[config.mk]
export PLATFORM = asap7
export DESIGN_NAME = wb_arbiter
export DESIGN_NICKNAME = d
export VERILOG_FILES = /design/src/rtl/wb_arbiter.sv
export SDC_FILE = /design/constraint.sdc
export NUM_CORES = 1
export LEC_CHECK = 0
export ABC_AREA = 1
export BUFFER_PORTS_ARGS = -buffer_cell BUFx2_ASAP7_75t_R
export CAP_MARGIN = 20
export CORE_ASPECT_RATIO = 1.2
export CORE_UTILIZATION = 55
export CORNER = WC
export DETAILED_ROUTE_END_ITERATION = 10
export PLACE_DENSITY = 0.86
export SLEW_MARGIN = 20
export SYNTH_ARGS = -nofsm -noshare
export SYNTH_HDL_FRONTEND = slang
export SYNTH_SLANG_ARGS = --single-unit
export TNS_END_PERCENT = 30
[constraint.sdc]
# times in ps, capacitances in fF
create_clock -name clk -period 460 [get_ports clk]
set_input_delay 23 -clock clk [delete_from_list [all_inputs] [get_ports clk]]
set_output_delay 23 -clock clk [all_outputs]
set_load 2 [all_outputs]
[src/rtl/wb_arbiter.sv]
// wb_arbiter: write-back arbiter merging ALU results and FIFO-buffered load returns onto the register-file write port
// Ports: clk, rst_n (sync, active-low); alu_valid/alu_addr/alu_data in; mem_valid/mem_addr/mem_data in, mem_ready out;
//        C/Caddr/Load registered write port out; pending = mask of registers targeted by live queued loads.
module wb_arbiter #(
    parameter int DW    = 16,
    parameter int AW    = 4,
    parameter int DEPTH = 4
) (
    input  logic            clk,
    input  logic            rst_n,
    input  logic            alu_valid,
    input  logic [AW-1:0]   alu_addr,
    input  logic [DW-1:0]   alu_data,
    input  logic            mem_valid,
    input  logic [AW-1:0]   mem_addr,
    input  logic [DW-1:0]   mem_data,
    output logic            mem_ready,
    output logic [DW-1:0]   C,
    output logic [AW-1:0]   Caddr,
    output logic            Load,
    output logic [2**AW-1:0] pending
);
    localparam int PW = $clog2(DEPTH);
    logic [AW-1:0] addr_q [DEPTH];
    logic [DW-1:0] data_q [DEPTH];
    logic [DEPTH-1:0] kill_q, vld;
    logic [PW-1:0] wp, rp;
    logic [PW:0] cnt;
    logic empty, full, pop, push, sel_v;
    logic [AW-1:0] sel_a;
    logic [DW-1:0] sel_d;
    assign empty     = cnt == '0;
    assign full      = cnt == (PW+1)'(DEPTH);
    assign mem_ready = rst_n && !full;
    assign pop       = !alu_valid && !empty;
    // bypassed returns (empty FIFO, no ALU) go straight to the output and are never enqueued
    assign push      = mem_valid && mem_ready && (alu_valid || !empty);
    assign sel_v     = alu_valid || (pop ? !kill_q[rp] : mem_valid);
    assign sel_a     = alu_valid ? alu_addr : pop ? addr_q[rp] : mem_addr;
    assign sel_d     = alu_valid ? alu_data : pop ? data_q[rp] : mem_data;
    always_comb begin
        pending = '0;
        for (int i = 0; i < DEPTH; i++) begin
            // slot i is occupied when its distance from the read pointer is below the count
            vld[i] = {1'b0, PW'(i - int'(rp))} < cnt;
            if (rst_n && vld[i] && !kill_q[i]) pending[addr_q[i]] = 1'b1;
        end
    end
    always_ff @(posedge clk) begin
        if (!rst_n) begin
            C      <= '0;
            Caddr  <= '0;
            Load   <= 1'b0;
            wp     <= '0;
            rp     <= '0;
            cnt    <= '0;
            kill_q <= '0;
        end else begin
            Load <= sel_v && sel_a != '0;
            if (sel_v) begin
                C     <= sel_d;
                Caddr <= sel_a;
            end
            for (int i = 0; i < DEPTH; i++)
                if (alu_valid && vld[i] && addr_q[i] == alu_addr) kill_q[i] <= 1'b1;
            // the pushed slot is never occupied, so clearing its kill flag cannot undo a kill above
            if (push) begin
                addr_q[wp] <= mem_addr;
                data_q[wp] <= mem_data;
                kill_q[wp] <= 1'b0;
                wp         <= wp + 1'b1;
            end
            if (pop) rp <= rp + 1'b1;
            cnt <= cnt + (PW+1)'(push) - (PW+1)'(pop);
        end
    end
endmodule

==> summary.md, run 1 <==
| Metric | Value |
|---|---|
| Synth Flop Type | `DFFHQNx1` |
| Seq pwr share | `30.7%` |
| Slew headroom | `28.6%` |
| Iter 0 DRT Violations | `151` |
| Clock period minus final worst setup slack | `537 ps` |
| Setup_tns | `-1174 ps` |
| Pin count of the biggest net entering global routing | `32` |
| Clk pwr share | `21.9%` |
| Final hold vios | `0` |
| Fillcell total | `868` |
| Routability cong. | `0.609` |
| DR vias/cell | `6.87` |
| I/O pin cnt | `82` |
| First-pass GRT wire length | `3750 um` |
| Dpl cells | `1034` |
| Layout cell share with drive strength beyond 1 | `36.5%` |
| CTS Buffer Depth | `2` |
| Sequential share of the synthesized area | `30.2%` |
| Slew at the pin closest to its max-slew limit | `229 ps` |
| Num CTS Buffers | `17` |
| Root cell of the clock tree | `BUFx4` |
| CP Data Required Time | `437 ps` |
| Initial Utilization | `55.7%` |
| CTS tree | `done` |
| CP startpoint kind | `flop` |
| Power density of the placed cells | `11500 mW/mm^2` |
| Max cap viols | `0` |
| Total power | `1.55 mW` |
| Post-Syn Area | `110 sq um` |
| Die height | `17.5 um` |
| IO Port Bufs | `81` |
| Core area | `198 sq um` |
| Later-pin clock latency in the skew report | `124 ps` |
| Synth Instances | `869` |
| Final wirelength | `2490 um` |
| Fmax | `1860 MHz` |
| Die Area | `261 sq um` |
| Register area | `33.3 sq um` |
| Synthesis-to-finish area growth | `22.6%` |
| Worst-path clk slew | `23 ps` |
| Syn Nets | `914` |
| Core Rows | `57` |
| # DRC | `0` |
| Final setup violating endpoints | `27` |
| Finished Cell Area | `135 sq um` |
| Max IR drop VDD | `0.00408 V` |
| Die W | `14.9 um` |
| Placed Instance Area | `117 sq um` |
| Total global routing overflow | `0` |
| Leakage | `1600 nW` |
| NetSw | `0.598 mW` |
| GRT Total Usage | `11.2%` |
| N_diodes | `0` |
| Worst-path fanout max | `7` |
| RSZ-0062 raised after global routing | `yes` |
| Routed WL per cell | `2.10 um` |
| Ys async rst share | `0%` |
| Sw Ratio | `38.7%` |
| Final setup margin | `-77.5 ps` |
| Fin nets | `1106` |
| Synthesized flop and latch total | `114` |
| WS Path Type | `flop to output port` |
| Most numerous cell in the Yosys netlist | `NOR2x1` |
| Post-route antenna net violation count | `0` |
| Setup Skew | `8.25 ps` |
| Violated checks | `negative setup slack` |
| Synth top area cells | `DFFHQNx1, NOR2x1, NAND3x1, NAND2x1, AO21x1` |
| Netlist cell types | `29` |
| Drt pass-1 iters | `4` |
| Yosys top cell by area | `DFFHQNx1` |
| Final Cycle Share | `117%` |
| Synth warn | `1` |
| H-tree levels | `4` |
| Final non-filler cell total | `1188` |
| Slew Viols, Final | `0` |
| CP Capture Type | `output port` |
| Outcome | `finished, violations left` |
| Detail Placement HPWL | `1610 um` |
| Number of global-route vias before repair | `7704` |
| Vias | `8162` |
| Syn_area_per_cell | `0.127 sq um` |
| Worst min path class | `input pin to flop` |
| Clock Sinks | `114` |
| Logic pwr share | `47.5%` |
| Internal power | `0.947 mW` |
| Critical Path AT | `514 ps` |
| Footprint of the multi-input gates | `69.2 sq um` |
| Yosys top cell area share | `30.2%` |
| Commonest cells post-synth | `NOR2x1, DFFHQNx1, NAND2x1, AO21x1, INVx1` |
[power by group through the flow]
stage	sequential, mW	combinational, mW	clock [mW]
2_1_floorplan	0.453	0.615	0
4_1_cts	0.472	0.703	0.338
3_5_place_dp	0.480	0.669	0
5_1_grt	0.480	0.766	0.346
3_3_place_gp	0.479	0.662	0
6_report	0.475	0.734	0.338
[through the flow]
| stage | worst slack (ps) | hold WS, ps | util [%] |
|---|---|---|---|
| final | -77.5 | 3.67 | 68.3 |
| after floorplan | 12.8 | 35.7 | - |
| after CTS | -77.1 | 0.374 | 66.6 |
| after global routing | -96.8 | 1.85 | 68.3 |
| after detailed placement | 2.85 | 73.0 | 59.0 |
| after global placement | 10.7 | 72.4 | 59.0 |
[area by class of cell]
| class | instances | area share [%] |
|---|---|---|
| clock inverters | 8 | 0.594 |
| repair buffers | 236 | 14.6 |
| well taps | 114 | 2.46 |
| clock buffers | 24 | 4.42 |
| flip-flops and latches | 114 | 24.6 |
| inverters | 60 | 2.03 |
| multi-input cells | 632 | 51.2 |
[cell usage in the layout (no fill, tap or decap), drive strengths merged]
| master | n |
|---|---|
| BUF | 260 |
| NOR2 | 176 |
| DFFHQN | 114 |
| AO21 | 89 |
| NAND2 | 85 |
| INV | 68 |
| AND2 | 53 |
| NAND3 | 50 |
| OAI21 | 47 |
| AOI211 | 30 |
| AOI21 | 22 |
| NOR3 | 19 |
| AOI22 | 16 |
| OA21 | 15 |
| XOR2 | 14 |
| OR3 | 5 |
| XNOR2 | 4 |
| AND4 | 4 |
| AND3 | 2 |
| FA | 1 |
[sequential cells by signal, indices dropped and copies added, names as in the netlist, named ones only]
signal and flops:
C 16, Caddr 4, Load 1, addr_q 16, cnt 3, data_q 64, kill_q 4, rp 2
wp 2
[critical path, cell delays in order, from the launching register on]
cell,delay (ps)
DFFHQNx2,120
NOR2x1,37
NAND2x1,28
AOI21x1,37
BUFx6f,47
NAND3x1,19
NAND2x1,27
NOR2x1,25
NAND2x1,19
BUFx3,31
[final timing paths]
check,start,endpoint,slack (ps),cells after the start
setup / recovery,rp[0],pending[12],-77,9
hold / removal,mem_addr[3],addr_q[3][3],4,4
setup reg to reg,cnt[0],data_q[1][15],-7,9
hold reg to reg,kill_q[2],kill_q[2],93,1
[kinds of logic after synthesis]
group                      synth area share, %
and+or+nand+nor                           36.3
AOI/OAI and AO/OA                         22.8
buffers and inverters                     7.93
DFF                                       30.2
xor gates and xnor gates                  2.62
adders and majority gates                0.185
[layer usage]
metal | routed length, um | GRT usage (%) | up-vias
M4 | 200 | 2.34 | 77
M6 | 0 | 0 | 0
M3 | 1430 | 27.0 | 488
M7 | 0 | 0 | -
M5 | 75 | 3.04 | 0
M1 | - | - | 3221
M2 | 784 | 21.6 | 4376
[repair_timing]
action	in CTS	in global routing
setup endpoints to repair	16	115
pin swaps	9	13
gates resized for setup	28	32
setup buffers	9	15
hold endpoints to repair	106	11
hold buffers	90	4
gates cloned	0	5
Note: power is estimated with default switching activity, not from simulation.
==> run 2, diff against run 1 <==
--- a/config.mk
+++ b/config.mk
@@ -13,6 +13,7 @@
 export CORNER = WC
 export DETAILED_ROUTE_END_ITERATION = 10
 export PLACE_DENSITY = 0.86
+export REMOVE_ABC_BUFFERS = 1
 export SLEW_MARGIN = 20
 export SYNTH_ARGS = -nofsm -noshare
 export SYNTH_HDL_FRONTEND = slang
==> summary.md, run 2 (synthesized netlist as in run 1, its figures left out) <==
| Metric | Value |
|---|---|
| Slowest CP cell | `DFFHQNx1` |
| Worst-path clk slew | `21 ps` |
| Total global routing overflow | `0` |
| Final hold vios | `0` |
| Power density of the placed cells | `11500 mW/mm^2` |
| DR WL M3 | `1320 um` |
| Hold WS | `3.65 ps` |
| Crit path launch | `rp[1]` |
| Max cap viols | `0` |
| Worst min path class | `input pin to flop` |
| Final setup violating endpoints | `16` |
| Die height | `17.5 um` |
| Fin nets | `1090` |
| CP Data Required Time | `437 ps` |
| Wire length on M2 | `772 um` |
| Routed WL per cell | `2.00 um` |
| Critical Path AT | `521 ps` |
| Later-pin clock latency in the skew report | `121 ps` |
| Root cell of the clock tree | `BUFx4` |
| RSZ-0062 raised after global routing | `yes` |
| RR Endpoint | `C[2]` |
| R2R setup slack | `10 ps` |
| Slew at the pin closest to its max-slew limit | `204 ps` |
| Critical path endpoint | `pending[4]` |
| CTS Buffer Depth | `2` |
| Vias | `7979` |
| Register area | `33.3 sq um` |
| Detail Placement HPWL | `1560 um` |
| Core Rows | `57` |
| Slew headroom | `36.3%` |
| Die W | `14.9 um` |
| Final Cycle Share | `118%` |
| Leading cell type in the layout, fill and taps excluded | `BUFx2` |
| Worst-path fanout max | `8` |
| Critical Path Stages | `10` |
| Max IR drop VDD | `0.00371 V` |
| Buf/Inv on CP | `4` |
| I/O pin cnt | `82` |
| CTS tree | `done` |
| Fmax | `1840 MHz` |
| Largest delay share family, worst path | `buffers and inverters` |
| Iter 0 DRT Violations | `158` |
| Synthesis-to-finish area growth | `21.4%` |
| R2R depth | `10` |
| CP cell instances | `BUFx6f, BUFx6f, AOI21x1, AOI21x1, BUFx10, NAND3x2, NAND2x1, NOR2x1, NAND2x1, BUFx3` |
| Crit path largest cell delay | `94 ps` |
| Violated checks | `negative setup slack` |
| Num CTS Buffers | `17` |
| Clock Sinks | `114` |
| Largest Register | `data_q` |
| GRT Total Usage | `10.9%` |
| Die Area | `261 sq um` |
| Initial Utilization | `55.7%` |
| H-tree levels | `4` |
| Routability cong. | `0.596` |
| First-pass GRT wire length | `3660 um` |
| Leakage | `1550 nW` |
| Footprint of the multi-input gates | `69.5 sq um` |
| Setup Skew | `7.40 ps` |
| Slew Viols, Final | `0` |
| # DRC | `0` |
| Core area | `198 sq um` |
| Layout cell share with drive strength beyond 1 | `35.8%` |
| Routed length on M4 | `197 um` |
| Most frequent cells in the layout | `BUFx2, NOR2x1, DFFHQNx1, AO21x1, NAND2x1` |
| FF-to-FF Start | `cnt[1]` |
| Final setup margin | `-84.1 ps` |
| CP startpoint kind | `flop` |
| Pin count of the biggest net entering global routing | `38` |
| Final wirelength | `2340 um` |
| WS Path Type | `flop to output port` |
| Post-route antenna net violation count | `0` |
| Clock period minus final worst setup slack | `544 ps` |
| Setup_tns | `-1213 ps` |
| IO Port Bufs | `81` |
| DR vias/cell | `6.81` |
| CP Capture Type | `output port` |
| Top Registers | `data_q (64), C (16), addr_q (16)` |
| Outcome | `finished, violations left` |
| Number of global-route vias before repair | `7755` |
| Max FFs per register | `64` |
| Drt pass-1 iters | `4` |
| Fillcell total | `859` |
| N_diodes | `0` |
[run 2: cell types whose count changed in the layout (fill, tap and decap cells not counted), sizes merged]
| cell | previous run | this run |
|---|---|---|
| BUF | 260 | 252 |
| INV | 68 | 61 |
| NAND2 | 85 | 84 |
[run 2: per-stage QoR]
step / cell area [sq um] / setup slack (ps) / util [%] / instances / power (mW)
after floorplan: 104 / -239 / - / 805 / 1.03
after global placement: 117 / 9.75 / 58.9 / 1030 / 1.14
after detailed placement: 117 / 2.16 / 58.9 / 1030 / 1.15
after CTS: 131 / -78.2 / 66.3 / 1160 / 1.51
after global routing: 134 / -103 / 67.6 / 1172 / 1.59
final: 134 / -84.1 / 67.6 / 1172 / 1.54
[run 2: power breakdown]
part / internal (mW) / switching (mW) / total (mW)
Sequential: 0.396 / 0.0761 / 0.472
Clock: 0.235 / 0.0955 / 0.331
Combinational: 0.324 / 0.413 / 0.739
[run 2: cell type report]
class	count	area share, %
Timing Repair Buffer	221	13.6
Sequential cell	114	24.9
Clock buffer	31	4.93
Clock inverter	1	0.0545
Tap cell	114	2.49
Inverter	60	2.08
Multi-Input combinational cell	631	52.0
[run 2: layer usage]
| metal | global-route usage [%] | part of all wire, % |
|---|---|---|
| M2 | 21.3 | 33 |
| M3 | 25.9 | 56 |
| M4 | 2.55 | 8.4 |
| M5 | 2.35 | 2.2 |
| M6 | 0 | 0 |
| M7 | 0 | 0 |
[run 2: repair_timing]
action,CTS,global route
resized for setup,13,36
cloned,0,4
pin swaps,6,12
endpoints found under the hold margin,105,1
setup endpoints to repair,19,110
hold buffers,89,1
setup buffers,9,7
[run 2: worst min-delay path by stage]
stage	startpoint	endpoint	cells past startpoint
detailed placement	mem_data[0]	data_q[0][0]	2
CTS	mem_addr[2]	addr_q[0][2]	4
finish	mem_addr[1]	addr_q[3][1]	4
global route	mem_addr[3]	addr_q[0][3]	4
global placement	mem_data[6]	data_q[3][6]	2
floorplan	rst_n	C[0]	2
[run 2: worst reg2reg max path: stages, from the launching register on]
cell      delay [ps]
DFFHQNx1          93
BUFx3             43
NAND2x2           23
NOR2x2            27
NOR2x2            29
BUFx12f           42
OAI21x1           37
NAND2x2           37
BUFx10            46
NOR2x1            29
NOR2x1            20
